$ cat src/rtl/uart_rx_oversample.sv
// 8N1 UART receiver driven by an 8x-baud sample enable; each bit is decided by a
// 3-sample majority vote around mid-bit, with a one-deep output holding register.
module uart_rx_oversample #(
    parameter int SYNC_STAGES = 2
) (
    input  logic       clk,
    input  logic       reset_n,
    input  logic       rx_en,
    input  logic       rxd,
    output logic [7:0] rx_data,
    output logic       rx_valid,
    input  logic       rx_ack,
    output logic       frame_err,
    output logic       overrun,
    output logic       busy
);

    typedef enum logic [2:0] {
        S_IDLE  = 3'd0,
        S_START = 3'd1,
        S_DATA  = 3'd2,
        S_STOP  = 3'd3,
        S_BRK   = 3'd4
    } state_t;

    state_t                 state;
    logic [SYNC_STAGES-1:0] sync_q;
    logic                   rxs;
    logic [2:0]             tc;
    logic [2:0]             bi;
    logic [7:0]             shift_q;
    logic                   smp2;
    logic                   smp3;
    logic                   vote;
    logic                   decide;
    logic                   byte_done;

    function automatic logic maj3(input logic a, input logic b, input logic c);
        return (a & b) | (a & c) | (b & c);
    endfunction

    // Line synchronizer; idles high so reset never looks like a start bit
    always_ff @(posedge clk or negedge reset_n) begin
        if (!reset_n) begin
            sync_q <= '1;
        end else begin
            sync_q <= {sync_q[SYNC_STAGES-2:0], rxd};
        end
    end

    assign rxs       = sync_q[SYNC_STAGES-1];
    assign vote      = maj3(smp2, smp3, rxs);
    assign decide    = rx_en && (tc == 3'd4);
    assign byte_done = decide && (state == S_STOP) && vote;
    assign busy      = (state != S_IDLE);

    always_ff @(posedge clk or negedge reset_n) begin
        if (!reset_n) begin
            state     <= S_IDLE;
            tc        <= 3'd0;
            bi        <= 3'd0;
            shift_q   <= 8'h00;
            smp2      <= 1'b1;
            smp3      <= 1'b1;
            frame_err <= 1'b0;
        end else begin
            frame_err <= 1'b0;
            if (rx_en) begin
                if (state == S_START || state == S_DATA || state == S_STOP) begin
                    tc <= tc + 3'd1;
                    if (tc == 3'd2) smp2 <= rxs;
                    if (tc == 3'd3) smp3 <= rxs;
                end
                case (state)
                    S_IDLE: begin
                        if (!rxs) begin
                            state <= S_START;
                            tc    <= 3'd0;
                        end
                    end
                    S_START: begin
                        if (decide && vote) begin
                            state <= S_IDLE;
                        end else if (tc == 3'd7) begin
                            state <= S_DATA;
                            bi    <= 3'd0;
                        end
                    end
                    S_DATA: begin
                        if (decide) shift_q <= {vote, shift_q[7:1]};
                        if (tc == 3'd7) begin
                            if (bi == 3'd7) state <= S_STOP;
                            else            bi    <= bi + 3'd1;
                        end
                    end
                    S_STOP: begin
                        // Leave mid-stop-bit so the next start edge is caught promptly
                        if (decide) begin
                            if (vote) begin
                                state <= S_IDLE;
                            end else begin
                                state     <= S_BRK;
                                frame_err <= 1'b1;
                            end
                        end
                    end
                    S_BRK: begin
                        if (rxs) state <= S_IDLE;
                    end
                    default: state <= S_IDLE;
                endcase
            end
        end
    end

    // Holding register: an ack in the completing cycle frees the slot for the new byte
    always_ff @(posedge clk or negedge reset_n) begin
        if (!reset_n) begin
            rx_data  <= 8'h00;
            rx_valid <= 1'b0;
            overrun  <= 1'b0;
        end else begin
            if (byte_done && (!rx_valid || rx_ack)) begin
                rx_data  <= shift_q;
                rx_valid <= 1'b1;
            end else if (rx_valid && rx_ack) begin
                rx_valid <= 1'b0;
            end
            if (byte_done && rx_valid && !rx_ack) begin
                overrun <= 1'b1;
            end else if (rx_valid && rx_ack) begin
                overrun <= 1'b0;
            end
        end
    end

endmodule

$ cat config.mk
export PLATFORM = asap7
export DESIGN_NAME = uart_rx_oversample
export DESIGN_NICKNAME = d
export VERILOG_FILES = /design/src/rtl/uart_rx_oversample.sv
export SDC_FILE = /design/constraint.sdc
export NUM_CORES = 1
export LEC_CHECK = 0
export BUFFER_PORTS_ARGS = -buffer_cell BUFx2_ASAP7_75t_R
export CAP_MARGIN = 0
export CORE_ASPECT_RATIO = 0.5
export CORE_MARGIN = 1.2
export CORE_UTILIZATION = 43
export CORNER = WC
export DETAILED_ROUTE_END_ITERATION = 7
export GPL_TIMING_DRIVEN = 1
export PLACE_DENSITY = 0.65
export SETUP_SLACK_MARGIN = 10.0
export SYNTH_ARGS = -nofsm -noshare
export SYNTH_HDL_FRONTEND = slang
export SYNTH_SLANG_ARGS = --single-unit
$ cat constraint.sdc
# times in ps, capacitances in fF
create_clock -name clk -period 340 [get_ports clk]
set_input_delay 51 -clock clk [delete_from_list [all_inputs] [get_ports clk]]
set_output_delay 51 -clock clk [all_outputs]
set_load 1 [all_outputs]
# Word level (Yosys, flattened, before mapping)
# Index checks and enable logic that the tools add are counted.
classes:
  n_addsub: 2
  eq_ne: 18
  n_mux: 24
  bitwise: 5
  n_reduce_logical: 23
ops:
  columns: ["operator", "count"]
  rows:
  - ["two-way mux 3 bit", 15]
  - ["one-hot mux 3 bit (5 select lines)", 1]
  - ["== test 3 x 2 -> 1 bit, second input constant", 4]
  - ["== test 3 bit, second input constant", 4]
  - ["inequality test 2 bit, second input constant", 5]
  - ["AND reduction 3 bit", 3]
  - ["logical AND 1 bit", 8]
  - ["two-way mux 1 bit", 7]
  - ["AND reduction 7 bit", 1]
  - ["adder 3 x 1 -> 3 bit, second input constant", 2]
  - ["inequality test 2 x 1 -> 1 bit, second input constant", 3]
  - ["one-hot mux 3 bit (2 select lines)", 1]
  - ["AND reduction 6 bit", 1]
  - ["nonzero test 2 bit", 3]
  - ["bitwise AND 1 bit", 3]
  - ["== test 3 x 1 -> 1 bit, second input constant", 1]
  - ["zero test 3 bit", 1]
  - ["logical OR 1 bit", 3]
  - ["inequality test 3 x 1 -> 1 bit, second input constant", 1]
  - ["nonzero test 3 bit", 1]
  - ["zero test 1 bit", 2]
  - ["OR 1 bit", 2]
totals:
  ff_bits: 32
  input_bits: 5
  out_inout_bits: 12
  wordCells: 83

# Depth between registers and ports, before layout
# Gate-level depths: netlist (run 1).
logic_depth:
  word_depth: 7
  mapped_depth: 6
  depth_no_buf: 5

# Worst setup path after synthesis (run 1)
# No wires, ideal clock.
synth_path:
  path_kind: "reg2reg"
  from: "register tc[1]"
  to: "register rx_data[0]"
  setup_time_ps: 37.7
  arrival_ps: 343.1
  required_ps: 302.3
  path_slack_ps: -40.8
  stages_incl_launch_ff: 6
  n_path_buf: 0
  period_less_slack_ps: 380.8
  cell_sequence: "DFFASRHQNx1 > INVx1 > OR4x1 > OR4x2 > AND2x2 > AOI21x1"
synth_via:
  elab_chain_len: 5
synth_lines:
  columns: ["element", "line", "source"]
  rows:
  - ["start, declared", "29", "logic [2:0] tc;"]
  - ["start signal, assigned", "70", "tc <= tc + 3'd1;"]
  - ["== test 3 bit", "53", "assign decide = rx_en && (tc == 3'd4);"]
  - ["logical AND 1 bit", "53", null]
  - ["logical AND 1 bit (2 in series)", "54", "assign byte_done = decide && (state == S_STOP) && vote;"]
  - ["logical AND 1 bit", "123", "if (byte_done && (!rx_valid || rx_ack)) begin"]
  - ["end signal, assigned", "124", "rx_data <= shift_q;"]
  - ["end, declared", "10", "output logic [7:0] rx_data,"]
# Every way passes these cells.
# A chain may end at the register's enable or synchronous reset.

# Worst setup path in the final report (run 1)
layout_path:
  from: "register state[0]"
  to: "register rx_data[1]"
layout_via:
  elab_chain_len: 4
layout_lines:
  columns: ["element", "line", "source"]
  rows:
  - ["start, declared", "26", "state_t state;"]
  - ["start signal, assigned", "59", "state <= S_IDLE;"]
  - ["start signal, assigned", "77", "state <= S_START;"]
  - ["start signal, assigned", "83", "state <= S_IDLE;"]
  - ["== test 3 x 2 -> 1 bit", "54", null]
  - ["logical AND 1 bit (2 in series)", "54", null]
  - ["logical AND 1 bit", "123", null]
# Every way passes these cells.

==> flow_summary.html, run 1 <==
<table>
<tr><th>Metric</th><th>Value</th></tr>
<tr><th colspan="2">Cells and area</th></tr>
<tr><td>Number of non-filler instances in the completed layout</td><td>301</td></tr>
<tr><td>Most frequent standard cell in the layout excluding fill and tap cells</td><td>BUFx2_ASAP7_75t_R</td></tr>
<tr><td>Number of antenna diodes</td><td>0</td></tr>
<tr><td>Area taken by multi-input logic gates</td><td>10.9 um^2</td></tr>
<tr><td>Sequential cell area</td><td>12.1 um^2</td></tr>
<tr><td>Most used cells in the layout excluding fill and tap cells</td><td>BUFx2_ASAP7_75t_R (54), DFFASRHQNx1_ASAP7_75t_R (32), TIEHIx1_ASAP7_75t_R (32)</td></tr>
<tr><td>Number of filler instances in the final layout</td><td>280</td></tr>
<tr><td>Layout Nets</td><td>267</td></tr>
<tr><td>Growth of design area from synthesis to finish</td><td>36.8%</td></tr>
<tr><td>Fraction of layout instances using a drive strength above 1</td><td>0.411</td></tr>
<tr><th colspan="2">Hold path</th></tr>
<tr><td>Hold crit path type</td><td>in -&gt; reg</td></tr>
<tr><th colspan="2">GRT</th></tr>
<tr><td>Remaining Overflow, GRT</td><td>0</td></tr>
<tr><td>Overall track demand over capacity in global routing</td><td>0.0622</td></tr>
<tr><td>Largest net degree at the start of global routing</td><td>22</td></tr>
<tr><td>Number of global-route vias before repair</td><td>1,797</td></tr>
<tr><td>First-pass GRT wire length</td><td>799 um</td></tr>
<tr><th colspan="2">CTS</th></tr>
<tr><td>Clock Latency Late Sink</td><td>77 ps</td></tr>
<tr><td>Clk pin slew, worst setup/hold paths</td><td>49 ps</td></tr>
<tr><td>Clock sink count</td><td>32</td></tr>
<tr><td>Total clock buffers created by CTS</td><td>5</td></tr>
<tr><td>Root Buffer Master</td><td>BUFx2_ASAP7_75t_R</td></tr>
<tr><td>H-tree level count</td><td>2</td></tr>
<tr><td>Clock tree from TritonCTS</td><td>built</td></tr>
<tr><td>Clock Path Buffers</td><td>2</td></tr>
<tr><th colspan="2">Yosys</th></tr>
<tr><td>Share of synthesized flip-flops with an asynchronous set or reset</td><td>1.00</td></tr>
<tr><td>Count of unique library cells instantiated by Yosys</td><td>32</td></tr>
<tr><td>Share of Yosys cell area claimed by the top area cell type</td><td>0.503</td></tr>
<tr><td>Post-synthesis register bit count</td><td>32</td></tr>
<tr><td>Avg Inst Size Synth</td><td>0.148 um^2</td></tr>
<tr><td>Largest cells by area after synthesis</td><td>DFFASRHQNx1_ASAP7_75t_R (50%), AOI21x1_ASAP7_75t_R (8.7%), AND3x1_ASAP7_75t_R (4.7%)</td></tr>
<tr><td>Synthesized netlist cell count</td><td>163</td></tr>
<tr><td>Dominant cell type by area after synthesis</td><td>DFFASRHQNx1_ASAP7_75t_R</td></tr>
<tr><td>Post-Synthesis Cell Area</td><td>24.1 um^2</td></tr>
<tr><td>Most common flop cell mapped by yosys</td><td>DFFASRHQNx1_ASAP7_75t_R</td></tr>
<tr><td>Synthesis Warnings</td><td>1</td></tr>
<tr><td>Fraction of the yosys area taken by sequential cells</td><td>0.503</td></tr>
<tr><th colspan="2">Power</th></tr>
<tr><td>VDD IR max</td><td>4.20 mV</td></tr>
<tr><td>Leak pwr</td><td>364 nW</td></tr>
<tr><td>PwrDens</td><td>11,400 nW/um^2</td></tr>
<tr><td>Pwr Total</td><td>0.375 mW</td></tr>
<tr><th colspan="2">STA</th></tr>
<tr><td>Min Clock Period, post-route</td><td>403 ps</td></tr>
<tr><td>Final Hold Vio Count</td><td>0</td></tr>
<tr><td>Max Transition Viols Final</td><td>0</td></tr>
<tr><td>Setup repair after global routing missed its margin</td><td>yes</td></tr>
<tr><td>Clock skew</td><td>7.46 ps</td></tr>
<tr><td>Final clock period utilization by the worst path</td><td>1.18</td></tr>
<tr><td>Final setup violation count</td><td>27</td></tr>
<tr><td>Max_slew headroom</td><td>0.511</td></tr>
<tr><td>Transition time of the tightest slew-check pin</td><td>156 ps</td></tr>
<tr><td>Worst hold slack</td><td>6.50 ps</td></tr>
<tr><td>Post-route worst setup slack</td><td>-62.6 ps</td></tr>
<tr><td>Highest Clock Rate</td><td>2480 MHz</td></tr>
<tr><th colspan="2">Setup path</th></tr>
<tr><td>Worst setup EP type</td><td>flop</td></tr>
<tr><td>Crit-path max FO</td><td>8</td></tr>
<tr><td>Critical-path top delay cell</td><td>DFFASRHQNx1_ASAP7_75t_R</td></tr>
<tr><td>Worst EP arrival</td><td>451 ps</td></tr>
<tr><td>Maximum cell stage delay along the critical path</td><td>112 ps</td></tr>
<tr><td>Critical path, cell by cell</td><td>BUFx3, OR3x1, OR4x2, AND2x2, AOI21x1</td></tr>
<tr><td>Required time of the critical path</td><td>389 ps</td></tr>
<tr><td>Crit Path Class</td><td>reg -&gt; reg</td></tr>
<tr><td>Worst setup SP type</td><td>flop</td></tr>
<tr><th colspan="2">Outcome</th></tr>
<tr><td>Failing checks</td><td>negative setup slack</td></tr>
<tr><td>Result of the run</td><td>complete, but fails checks</td></tr>
<tr><th colspan="2">Die</th></tr>
<tr><td>Die Span Y</td><td>7.69 um</td></tr>
<tr><td>Effective utilization at floorplan</td><td>0.446</td></tr>
<tr><td>Floorplan Core Area</td><td>54.0 um^2</td></tr>
<tr><td>Horizontal die dimension</td><td>13.0 um</td></tr>
<tr><td>Ports</td><td>17</td></tr>
<tr><td>Die area</td><td>99.9 um^2</td></tr>
<tr><td>Cell Rows</td><td>19</td></tr>
<tr><th colspan="2">Route</th></tr>
<tr><td>Violation count after the first detailed-route iteration</td><td>22</td></tr>
<tr><td>Detail Route Antenna Nets</td><td>0</td></tr>
<tr><td>Vias per cell</td><td>6.19</td></tr>
<tr><td>Post-detailed-routing wire length</td><td>472 um</td></tr>
<tr><td>Pre-Repair DR Iteration Count</td><td>3</td></tr>
<tr><td>DRC Markers</td><td>0</td></tr>
<tr><td>Average detailed-routed wire length per instance</td><td>1.57 um</td></tr>
<tr><td>Via Count</td><td>1,864</td></tr>
<tr><th colspan="2">Placed design</th></tr>
<tr><td>Dpl cells</td><td>277</td></tr>
<tr><td>Total of buffers placed on input and output ports</td><td>16</td></tr>
<tr><td>Final weighted congestion of routability-driven global placement</td><td>0.525</td></tr>
<tr><td>Estimated wirelength of the detail-placed design</td><td>335 um</td></tr>
<tr><th colspan="2">Run</th></tr>
<tr><td>Max Cap Viol</td><td>0</td></tr>
</table>
cell type report:
type | instances | area share
repair buffers | 67 | 0.166
multi-input cells | 99 | 0.331
clock inverters | 1 | 0.00221
clock buffers | 7 | 0.0195
tie cells | 32 | 0.0425
flip-flops and latches | 32 | 0.368
inverters | 25 | 0.0367
well taps | 38 | 0.0336
what timing repair did:
action	CTS	global route
setup endpoints to repair	31	31
hold endpoints to repair	19	0
gates cloned	1	0
gates resized for setup	27	7
hold buffers	4	0
setup buffers	10	2
pin swaps	15	10
flip-flops by register name, indices dropped and copies added (netlist names):
| register | cells |
|---|---|
| state | 3 |
| shift_q | 8 |
| rx_valid | 1 |
| smp2 | 1 |
| bi | 3 |
| rx_data | 8 |
| tc | 3 |
| sync_q | 2 |
| smp3 | 1 |
| frame_err | 1 |
| overrun | 1 |
critical path, delay by kind of cell, from the launching register on:
| family | cells | cell delay [ps] |
|---|---|---|
| simple gates | 3 | 199 |
| flops | 1 | 112 |
| buf+inv | 1 | 46 |
| compound gates | 1 | 17 |
layer usage:
metal | vias to the layer above | wire [um] | GRT usage
M1 | 721 | - | -
M2 | 1027 | 179 | 0.131
M3 | 100 | 242 | 0.133
M4 | 16 | 42 | 0.0255
M5 | 0 | 8 | 0.0124
M6 | 0 | 0 | 0
M7 | - | 0 | 0
per-stage QoR:
| step | instance area (um^2) | setup slack [ps] | TNS, ps | utilization |
|---|---|---|---|---|
| after CTS | 32.7 | -54.2 | -844 | 0.606 |
| final | 33.0 | -62.6 | -938 | 0.610 |
| after global placement | 30.0 | -32.2 | -591 | 0.555 |
| after global routing | 33.0 | -70.7 | -1203 | 0.610 |
| after floorplan | 25.7 | -37.7 | -442 | - |
| after detailed placement | 30.0 | -36.6 | -685 | 0.555 |
report_power, final:
group / total [mW] / internal (mW) / switching (mW)
combinational: 0.200 / 0.104 / 0.0955
clock: 0.0545 / 0.0246 / 0.0299
sequential: 0.121 / 0.105 / 0.0153
total: 0.375 / 0.234 / 0.141
synth_stat cells (3+ instances only):
master                    n
DFFASRHQNx1_ASAP7_75t_R  32
INVx1_ASAP7_75t_R        23
AOI21x1_ASAP7_75t_R      18
AND3x1_ASAP7_75t_R       13
AND2x2_ASAP7_75t_R       10
NAND2x1_ASAP7_75t_R       9
OR3x1_ASAP7_75t_R         9
AO21x1_ASAP7_75t_R        6
OAI21x1_ASAP7_75t_R       5
BUFx2_ASAP7_75t_R         4
OR4x1_ASAP7_75t_R         4
NOR2x1_ASAP7_75t_R        3
OA21x2_ASAP7_75t_R        3
path summary, 6_finish.rpt:
| kind | start | to | slack [ps] | cells past startpoint |
|---|---|---|---|---|
| hold / removal | rx_ack | overrun | 7 | 3 |
| hold reg to reg | sync_q[0] | sync_q[1] | 63 | 1 |
| min in group asynchronous | reset_n | overrun | 9 | 2 |
| max in group asynchronous | reset_n | state[1] | 209 | 3 |
| setup / recovery | state[0] | rx_data[1] | -63 | 5 |
| setup reg to reg | state[0] | rx_data[1] | -63 | 5 |
kinds of logic after synthesis:
logic type | share of synthesized area
AOI/OAI and AO/OA | 0.172
buffers and inverters | 0.0726
DFF | 0.503
other | 0.00181
and+or+nand+nor | 0.244
adders and majority gates | 0.00544
No activity file was read; power rests on OpenSTA's default activity.
==> inputs of run 2 (changes only) <==
--- a/config.mk
+++ b/config.mk
@@ -13,7 +13,6 @@
 export CORNER = WC
 export DETAILED_ROUTE_END_ITERATION = 7
 export GPL_TIMING_DRIVEN = 1
-export PLACE_DENSITY = 0.65
 export SETUP_SLACK_MARGIN = 10.0
 export SYNTH_ARGS = -nofsm -noshare
 export SYNTH_HDL_FRONTEND = slang
==> constraint.sdc (replaced) <==
# times in ps, capacitances in fF
create_clock -name clk -period 440 [get_ports clk]
set_input_delay 66 -clock clk [delete_from_list [all_inputs] [get_ports clk]]
set_output_delay 66 -clock clk [all_outputs]
set_load 1 [all_outputs]
==> run 2 against run 1 <==
Against the previous run: the run now ends clean; critical path depth unchanged; first-iteration DRC count up 68%; non-clock buffer count fell by 43; sequential cell count is the same; power fell by 37%; core utilization is 8.3 points lower; maximum frequency is 2.3% lower; combinational power fell by 53%; cell area fell by 14%; clock skew shrank 0.37 ps; worst hold slack got worse by 2.0 ps; critical endpoint is now state[0]; largest power group is now sequential cells.
==> flow_summary.html, run 2 (synthesis results as in run 1) <==
<table>
<tr><th>Metric</th><th>Value</th></tr>
<tr><th colspan="2">Route</th></tr>
<tr><td>Vias per cell</td><td>6.42 (was 6.19)</td></tr>
<tr><td>DRC Markers</td><td>0 (unchanged)</td></tr>
<tr><td>M2 Wirelength</td><td>157 um (was 179 um)</td></tr>
<tr><td>Via Count</td><td>1,657 (was 1,864)</td></tr>
<tr><td>Average detailed-routed wire length per instance</td><td>1.51 um (was 1.57 um)</td></tr>
<tr><td>Routed wl M3</td><td>186 um (was 242 um)</td></tr>
<tr><td>Routed length on M4</td><td>34 um (was 42 um)</td></tr>
<tr><td>Post-detailed-routing wire length</td><td>389 um (was 472 um)</td></tr>
<tr><td>Violation count after the first detailed-route iteration</td><td>37 (was 22)</td></tr>
<tr><td>Pre-Repair DR Iteration Count</td><td>2 (was 3)</td></tr>
<tr><td>Detail Route Antenna Nets</td><td>0 (unchanged)</td></tr>
<tr><th colspan="2">CTS</th></tr>
<tr><td>H-tree level count</td><td>2 (unchanged)</td></tr>
<tr><td>Root Buffer Master</td><td>BUFx2_ASAP7_75t_R (unchanged)</td></tr>
<tr><td>Clock Latency Late Sink</td><td>77 ps (about the same)</td></tr>
<tr><td>Clock tree from TritonCTS</td><td>built (unchanged)</td></tr>
<tr><td>Clk pin slew, worst setup/hold paths</td><td>52 ps (was 49 ps)</td></tr>
<tr><td>Clock sink count</td><td>32 (unchanged)</td></tr>
<tr><td>Clock Path Buffers</td><td>2 (unchanged)</td></tr>
<tr><td>Total clock buffers created by CTS</td><td>5 (unchanged)</td></tr>
<tr><th colspan="2">Power</th></tr>
<tr><td>Pwr Total</td><td>0.237 mW (was 0.375 mW)</td></tr>
<tr><td>Leak pwr</td><td>269 nW (was 364 nW)</td></tr>
<tr><td>PwrDens</td><td>8310 nW/um^2 (was 11,400 nW/um^2)</td></tr>
<tr><td>VDD IR max</td><td>2.67 mV (was 4.20 mV)</td></tr>
<tr><th colspan="2">Die</th></tr>
<tr><td>Effective utilization at floorplan</td><td>0.446 (unchanged)</td></tr>
<tr><td>Cell Rows</td><td>19 (unchanged)</td></tr>
<tr><td>Die area</td><td>99.9 um^2 (unchanged)</td></tr>
<tr><td>Die Span Y</td><td>7.69 um (unchanged)</td></tr>
<tr><td>Ports</td><td>17 (unchanged)</td></tr>
<tr><td>Floorplan Core Area</td><td>54.0 um^2 (unchanged)</td></tr>
<tr><td>Horizontal die dimension</td><td>13.0 um (unchanged)</td></tr>
<tr><th colspan="2">Placed design</th></tr>
<tr><td>Dpl cells</td><td>246 (was 277)</td></tr>
<tr><td>Total of buffers placed on input and output ports</td><td>16 (unchanged)</td></tr>
<tr><td>Post-DP Area</td><td>27.4 um^2 (was 30.0 um^2)</td></tr>
<tr><td>Final weighted congestion of routability-driven global placement</td><td>0.501 (was 0.525)</td></tr>
<tr><td>Pre-CTS worst setup slack</td><td>41.2 ps (was -36.6 ps)</td></tr>
<tr><td>Estimated wirelength of the detail-placed design</td><td>290 um (was 335 um)</td></tr>
<tr><th colspan="2">Setup path</th></tr>
<tr><td>Worst setup SP type</td><td>flop (unchanged)</td></tr>
<tr><td>Critical-path top delay cell</td><td>DFFASRHQNx1_ASAP7_75t_R (unchanged)</td></tr>
<tr><td>Required time of the critical path</td><td>491 ps (was 389 ps)</td></tr>
<tr><td>Crit Path Class</td><td>reg -&gt; reg (unchanged)</td></tr>
<tr><td>Worst setup EP type</td><td>flop (unchanged)</td></tr>
<tr><td>Origin of the worst setup path</td><td>tc[2] (was state[0])</td></tr>
<tr><td>Worst path buffer plus inverter count</td><td>1 (unchanged)</td></tr>
<tr><td>Worst EP arrival</td><td>462 ps (was 451 ps)</td></tr>
<tr><td>Maximum cell stage delay along the critical path</td><td>129 ps (was 112 ps)</td></tr>
<tr><td>Critical path, cell by cell</td><td>INVx1, AND4x2, OA211x2, AND4x1, OR3x1 (was BUFx3, OR3x1, OR4x2, AND2x2, AOI21x1)</td></tr>
<tr><td>Cell type group with the largest total delay on the critical path</td><td>simple AND/OR/NAND/NOR gates (unchanged)</td></tr>
<tr><td>FF-to-FF Start</td><td>tc[2] (was state[0])</td></tr>
<tr><td>Crit-path max FO</td><td>10 (was 8)</td></tr>
<tr><th colspan="2">STA</th></tr>
<tr><td>Max_slew headroom</td><td>0.479 (was 0.511)</td></tr>
<tr><td>Max Transition Viols Final</td><td>0 (unchanged)</td></tr>
<tr><td>Clock skew</td><td>7.09 ps (was 7.46 ps)</td></tr>
<tr><td>Final setup violation count</td><td>0 (was 27)</td></tr>
<tr><td>Final Hold Vio Count</td><td>0 (unchanged)</td></tr>
<tr><td>Worst hold slack</td><td>4.55 ps (was 6.50 ps)</td></tr>
<tr><td>Transition time of the tightest slew-check pin</td><td>167 ps (was 156 ps)</td></tr>
<tr><td>Min Clock Period, post-route</td><td>412 ps (was 403 ps)</td></tr>
<tr><td>Final clock period utilization by the worst path</td><td>0.936 (was 1.18)</td></tr>
<tr><td>Setup repair after global routing missed its margin</td><td>no (was yes)</td></tr>
<tr><td>Setup_tns</td><td>0 ps (was -938 ps)</td></tr>
<tr><td>Post-route worst setup slack</td><td>28.1 ps (was -62.6 ps)</td></tr>
<tr><td>Highest Clock Rate</td><td>2430 MHz (was 2480 MHz)</td></tr>
<tr><th colspan="2">Cells and area</th></tr>
<tr><td>Leading registers by flop count</td><td>rx_data (8), shift_q (8) (unchanged)</td></tr>
<tr><td>Number of filler instances in the final layout</td><td>285 (was 280)</td></tr>
<tr><td>Layout Nets</td><td>224 (was 267)</td></tr>
<tr><td>Fraction of layout instances using a drive strength above 1</td><td>0.259 (was 0.411)</td></tr>
<tr><td>Finished layout cell area</td><td>28.5 um^2 (was 33.0 um^2)</td></tr>
<tr><td>Most used cells in the layout excluding fill and tap cells</td><td>DFFASRHQNx1_ASAP7_75t_R (32), TIEHIx1_ASAP7_75t_R (32), BUFx2_ASAP7_75t_R (29) (was BUFx2_ASAP7_75t_R (54), DFFASRHQNx1_ASAP7_75t_R (32), TIEHIx1_ASAP7_75t_R (32))</td></tr>
<tr><td>Growth of design area from synthesis to finish</td><td>18.1% (was 36.8%)</td></tr>
<tr><td>Number of antenna diodes</td><td>0 (unchanged)</td></tr>
<tr><td>Number of non-filler instances in the completed layout</td><td>258 (was 301)</td></tr>
<tr><td>Final core area utilization</td><td>0.527 (was 0.610)</td></tr>
<tr><th colspan="2">GRT</th></tr>
<tr><td>M3 Track Usage GR</td><td>0.0996 (was 0.133)</td></tr>
<tr><td>Number of global-route vias before repair</td><td>1,528 (was 1,797)</td></tr>
<tr><td>Largest net degree at the start of global routing</td><td>24 (was 22)</td></tr>
<tr><td>M2 usage in global routing</td><td>0.114 (was 0.131)</td></tr>
<tr><td>Remaining Overflow, GRT</td><td>0 (unchanged)</td></tr>
<tr><td>Global routing's busiest layer</td><td>M2 (was M3)</td></tr>
<tr><td>Overall track demand over capacity in global routing</td><td>0.0517 (was 0.0622)</td></tr>
<tr><td>M4 track utilization from global routing</td><td>0.0251 (was 0.0255)</td></tr>
<tr><td>First-pass GRT wire length</td><td>674 um (was 799 um)</td></tr>
<tr><th colspan="2">Hold path</th></tr>
<tr><td>Hold crit path type</td><td>in -&gt; async (was in -&gt; reg)</td></tr>
<tr><th colspan="2">Run</th></tr>
<tr><td>Max Cap Viol</td><td>0 (unchanged)</td></tr>
<tr><th colspan="2">Outcome</th></tr>
<tr><td>Result of the run</td><td>finished, final reports clean (was complete, but fails checks)</td></tr>
</table>
run 2: changes by cell type in the layout (fill, tap and decap cells not counted), moves of 4 or more:
cell | previous run | this run
BUFx2_ASAP7_75t_R | 54 | 29
BUFx3_ASAP7_75t_R | 13 | 0
AND2x2_ASAP7_75t_R | 4 | 10
AND2x4_ASAP7_75t_R | 6 | 0
BUFx6f_ASAP7_75t_R | 5 | 0
NAND2x1_ASAP7_75t_R | 5 | 9
NAND2x2_ASAP7_75t_R | 4 | 0
run 2: what timing repair did:
action	CTS	global route
hold buffers	2	1
setup endpoints to repair	0	1
setup buffers	0	1
hold endpoints to repair	3	1
gates resized for setup	0	0
run 2: power breakdown:
group	switching [mW]	leakage (nW)	internal [mW]
logic	0.0501	169	0.0437
registers	0.0184	88.1	0.0814
clock network	0.0245	11.4	0.0183
total	0.0930	269	0.143
run 2: routing by layer:
metal / share of wire / up-vias
M6: 0 / 0
M4: 0.087 / 19
M7: 0 / -
M3: 0.48 / 76
M1: - / 635
M5: 0.028 / 0
M2: 0.40 / 927
run 2: layout make-up:
class | instances | area, um^2 | area share
Tie cell | 32 | 1.40 | 0.0492
Clock buffer | 6 | 0.569 | 0.0200
Sequential cell | 32 | 12.1 | 0.426
Multi-Input combinational cell | 99 | 10.2 | 0.358
Tap cell | 38 | 1.11 | 0.0389
Clock inverter | 2 | 0.160 | 0.00564
Timing Repair Buffer | 24 | 1.75 | 0.0615
Inverter | 25 | 1.17 | 0.0410
run 2: path summary, 6_finish.rpt:
| path | to | slack [ps] | cells past startpoint |
|---|---|---|---|
| hold reg to reg | sync_q[1] | 68 | 1 |
| setup / recovery | state[0] | 28 | 5 |
| max in group asynchronous | state[0] | 306 | 2 |
| hold / removal | rx_data[1] | 5 | 1 |
| setup reg to reg | state[0] | 28 | 5 |
| min in group clk | overrun | 20 | 3 |
==> inputs of run 3 (changes only) <==
--- a/config.mk
+++ b/config.mk
@@ -5,7 +5,7 @@
 export SDC_FILE = /design/constraint.sdc
 export NUM_CORES = 1
 export LEC_CHECK = 0
-export BUFFER_PORTS_ARGS = -buffer_cell BUFx2_ASAP7_75t_R
+export BUFFER_PORTS_ARGS = -buffer_cell BUFx4_ASAP7_75t_R
 export CAP_MARGIN = 0
 export CORE_ASPECT_RATIO = 0.5
 export CORE_MARGIN = 1.2
@@ -14,6 +14,8 @@
 export DETAILED_ROUTE_END_ITERATION = 7
 export GPL_TIMING_DRIVEN = 1
 export SETUP_SLACK_MARGIN = 10.0
+export SKIP_LAST_GASP = 1
+export SLEW_MARGIN = 10
 export SYNTH_ARGS = -nofsm -noshare
 export SYNTH_HDL_FRONTEND = slang
 export SYNTH_SLANG_ARGS = --single-unit
==> run 3 against run 2 <==
Against the previous run: cell count increased by 0.78%; worst hold slack improved by 14 ps; sequential share of layout area down 0.92 points; power rose by 2.5%; clock skew rose by 2.9 ps; critical path depth is 1 higher; count of clock-buffer cells in the layout stayed put; global-route usage rose by 0.30 points; sequential power about the same; critical endpoint is now rx_data[1].
==> flow_summary.html, run 3 (synthesis results as in run 1) <==
<table>
<tr><th>Metric</th><th>Value</th></tr>
<tr><th colspan="2">STA</th></tr>
<tr><td>Max_slew headroom</td><td>0.574 (was 0.479)</td></tr>
<tr><td>Clock skew</td><td>10.0 ps (was 7.09 ps)</td></tr>
<tr><td>Highest Clock Rate</td><td>2470 MHz (was 2430 MHz)</td></tr>
<tr><td>Transition time of the tightest slew-check pin</td><td>136 ps (was 167 ps)</td></tr>
<tr><td>Setup repair after global routing missed its margin</td><td>no (unchanged)</td></tr>
<tr><td>Final setup violation count</td><td>0 (unchanged)</td></tr>
<tr><td>Final Hold Vio Count</td><td>0 (unchanged)</td></tr>
<tr><td>Min Clock Period, post-route</td><td>404 ps (was 412 ps)</td></tr>
<tr><td>Final clock period utilization by the worst path</td><td>0.919 (was 0.936)</td></tr>
<tr><td>Setup_tns</td><td>0 ps (unchanged)</td></tr>
<tr><td>Max Transition Viols Final</td><td>0 (unchanged)</td></tr>
<tr><th colspan="2">Setup path</th></tr>
<tr><td>Worst setup SP type</td><td>flop (unchanged)</td></tr>
<tr><td>Reg2Reg Capture Point</td><td>rx_data[1] (was state[0])</td></tr>
<tr><td>Crit Path Class</td><td>reg -&gt; reg (unchanged)</td></tr>
<tr><td>FF-to-FF Start</td><td>state[2] (was tc[2])</td></tr>
<tr><td>Worst setup EP type</td><td>flop (unchanged)</td></tr>
<tr><td>Origin of the worst setup path</td><td>state[2] (was tc[2])</td></tr>
<tr><td>Worst EP arrival</td><td>453 ps (was 462 ps)</td></tr>
<tr><td>Register-to-Register Path Depth</td><td>6 (was 5)</td></tr>
<tr><td>Flop-to-flop setup slack</td><td>36 ps (was 28 ps)</td></tr>
<tr><td>Required time of the critical path</td><td>489 ps (was 491 ps)</td></tr>
<tr><td>End of the critical path</td><td>rx_data[1] (was state[0])</td></tr>
<tr><td>Crit-path max FO</td><td>8 (was 10)</td></tr>
<tr><th colspan="2">Route</th></tr>
<tr><td>Post-detailed-routing wire length</td><td>417 um (was 389 um)</td></tr>
<tr><td>DRC Markers</td><td>0 (unchanged)</td></tr>
<tr><td>Detail Route Antenna Nets</td><td>0 (unchanged)</td></tr>
<tr><td>Via Count</td><td>1,640 (was 1,657)</td></tr>
<tr><td>Pre-Repair DR Iteration Count</td><td>2 (unchanged)</td></tr>
<tr><td>Violation count after the first detailed-route iteration</td><td>47 (was 37)</td></tr>
<tr><td>Vias per cell</td><td>6.31 (was 6.42)</td></tr>
<tr><td>Average detailed-routed wire length per instance</td><td>1.60 um (was 1.51 um)</td></tr>
<tr><th colspan="2">Die</th></tr>
<tr><td>Die Span Y</td><td>7.69 um (unchanged)</td></tr>
<tr><td>Ports</td><td>17 (unchanged)</td></tr>
<tr><td>Cell Rows</td><td>19 (unchanged)</td></tr>
<tr><td>Die area</td><td>99.9 um^2 (unchanged)</td></tr>
<tr><td>Floorplan Core Area</td><td>54.0 um^2 (unchanged)</td></tr>
<tr><td>Effective utilization at floorplan</td><td>0.446 (unchanged)</td></tr>
<tr><td>Horizontal die dimension</td><td>13.0 um (unchanged)</td></tr>
<tr><th colspan="2">Power</th></tr>
<tr><td>Internal power contribution</td><td>0.147 mW (was 0.143 mW)</td></tr>
<tr><td>Sw Ratio</td><td>0.393 (about the same)</td></tr>
<tr><td>PwrDens</td><td>8340 nW/um^2 (was 8310 nW/um^2)</td></tr>
<tr><td>Clock power share</td><td>0.178 (was 0.181)</td></tr>
<tr><td>VDD IR max</td><td>2.86 mV (was 2.67 mV)</td></tr>
<tr><td>Leak pwr</td><td>288 nW (was 269 nW)</td></tr>
<tr><td>Fraction of power consumed by combinational cells</td><td>0.407 (was 0.397)</td></tr>
<tr><td>Net switching power</td><td>0.0952 mW (was 0.0930 mW)</td></tr>
<tr><td>Seq pwr share</td><td>0.415 (was 0.422)</td></tr>
<tr><td>Pwr Total</td><td>0.243 mW (was 0.237 mW)</td></tr>
<tr><th colspan="2">GRT</th></tr>
<tr><td>First-pass GRT wire length</td><td>690 um (was 674 um)</td></tr>
<tr><td>Overall track demand over capacity in global routing</td><td>0.0548 (was 0.0517)</td></tr>
<tr><td>Largest net degree at the start of global routing</td><td>33 (was 24)</td></tr>
<tr><td>Number of global-route vias before repair</td><td>1,485 (was 1,528)</td></tr>
<tr><td>Remaining Overflow, GRT</td><td>0 (unchanged)</td></tr>
<tr><th colspan="2">CTS</th></tr>
<tr><td>Root Buffer Master</td><td>BUFx2_ASAP7_75t_R (unchanged)</td></tr>
<tr><td>Clock sink count</td><td>32 (unchanged)</td></tr>
<tr><td>Post-CTS Resized</td><td>0 (unchanged)</td></tr>
<tr><td>Clock Latency Late Sink</td><td>80 ps (was 77 ps)</td></tr>
<tr><td>Clock tree from TritonCTS</td><td>built (unchanged)</td></tr>
<tr><td>Total clock buffers created by CTS</td><td>5 (unchanged)</td></tr>
<tr><td>Clock Path Buffers</td><td>2 (unchanged)</td></tr>
<tr><td>H-tree level count</td><td>2 (unchanged)</td></tr>
<tr><td>Clk pin slew, worst setup/hold paths</td><td>56 ps (was 52 ps)</td></tr>
<tr><th colspan="2">Hold path</th></tr>
<tr><td>Hold crit path type</td><td>in -&gt; async (unchanged)</td></tr>
<tr><th colspan="2">Run</th></tr>
<tr><td>Max Cap Viol</td><td>0 (unchanged)</td></tr>
<tr><th colspan="2">Cells and area</th></tr>
<tr><td>Number of antenna diodes</td><td>0 (unchanged)</td></tr>
<tr><td>Growth of design area from synthesis to finish</td><td>20.7% (was 18.1%)</td></tr>
<tr><td>Area taken by multi-input logic gates</td><td>10.2 um^2 (unchanged)</td></tr>
<tr><td>Leading registers by flop count</td><td>rx_data (8), shift_q (8) (unchanged)</td></tr>
<tr><td>Most used cells in the layout excluding fill and tap cells</td><td>DFFASRHQNx1_ASAP7_75t_R (32), TIEHIx1_ASAP7_75t_R (32), INVx1_ASAP7_75t_R (23) (was DFFASRHQNx1_ASAP7_75t_R (32), TIEHIx1_ASAP7_75t_R (32), BUFx2_ASAP7_75t_R (29))</td></tr>
<tr><td>Fraction of layout instances using a drive strength above 1</td><td>0.266 (was 0.259)</td></tr>
<tr><td>Sequential cell area</td><td>12.1 um^2 (unchanged)</td></tr>
<tr><td>Layout Nets</td><td>226 (was 224)</td></tr>
<tr><td>Number of filler instances in the final layout</td><td>303 (was 285)</td></tr>
<tr><th colspan="2">Placed design</th></tr>
<tr><td>Estimated wirelength of the detail-placed design</td><td>294 um (was 290 um)</td></tr>
<tr><td>Total of buffers placed on input and output ports</td><td>16 (unchanged)</td></tr>
<tr><td>Final weighted congestion of routability-driven global placement</td><td>0.499 (was 0.501)</td></tr>
<tr><th colspan="2">Outcome</th></tr>
<tr><td>Result of the run</td><td>finished, final reports clean (unchanged)</td></tr>
</table>
run 3: per-layer routing:
| layer | vias up | GRT usage | routed length, um |
|---|---|---|---|
| M1 | 639 | - | - |
| M7 | - | 0 | 0 |
| M5 | 0 | 0.0184 | 14 |
| M3 | 67 | 0.103 | 194 |
| M2 | 918 | 0.122 | 168 |
| M4 | 16 | 0.0255 | 39 |
| M6 | 0 | 0 | 0 |
run 3: cell type report:
cell class	instances	area share
Tap cell	38	0.0381
Clock inverter	2	0.00551
Tie cell	32	0.0481
Multi-Input combinational cell	99	0.350
Clock buffer	6	0.0195
Inverter	25	0.0401
Timing Repair Buffer	26	0.0817
Sequential cell	32	0.417
run 3: power groups by stage:
stage | clock (mW) | combinational, mW | sequential [mW]
2_1_floorplan | 0 | 0.0822 | 0.100
3_3_place_gp | 0 | 0.0951 | 0.103
3_5_place_dp | 0 | 0.0960 | 0.103
4_1_cts | 0.0440 | 0.0967 | 0.101
5_1_grt | 0.0464 | 0.105 | 0.102
6_report | 0.0432 | 0.0987 | 0.101
run 3: through the flow:
stage	instance area, um^2	hold slack [ps]	setup slack (ps)	std cells	util
final	29.1	19.0	35.8	260	0.538
after CTS	28.8	0.595	12.9	256	0.533
after floorplan	25.5	23.2	59.2	194	-
after global placement	27.9	67.9	40.4	246	0.517
after detailed placement	27.9	68.6	40.5	246	0.517
after global routing	29.1	10.3	21.4	260	0.538
run 3: worst max-delay path: stages (launching register included):
cell	delay (ps)
DFFASRHQNx1_ASAP7_75t_R	109
BUFx3_ASAP7_75t_R	39
INVx2_ASAP7_75t_R	13
OR3x1_ASAP7_75t_R	59
OR4x2_ASAP7_75t_R	94
AND2x2_ASAP7_75t_R	43
AOI21x1_ASAP7_75t_R	17
run 3: worst min path at each step:
stage | from | to | depth (start not counted)
floorplan | reset_n | smp2 | 0
global placement | sync_q[0] | sync_q[1] | 1
detailed placement | sync_q[0] | sync_q[1] | 1
CTS | rx_ack | overrun | 2
global route | rxd | sync_q[0] | 2
finish | reset_n | rx_data[6] | 2
run 3: repair_timing:
action / CTS / global route
setup buffers: 0 / 3
hold endpoints to repair: 12 / 2
hold buffers: 2 / 1
setup endpoints to repair: 0 / 1
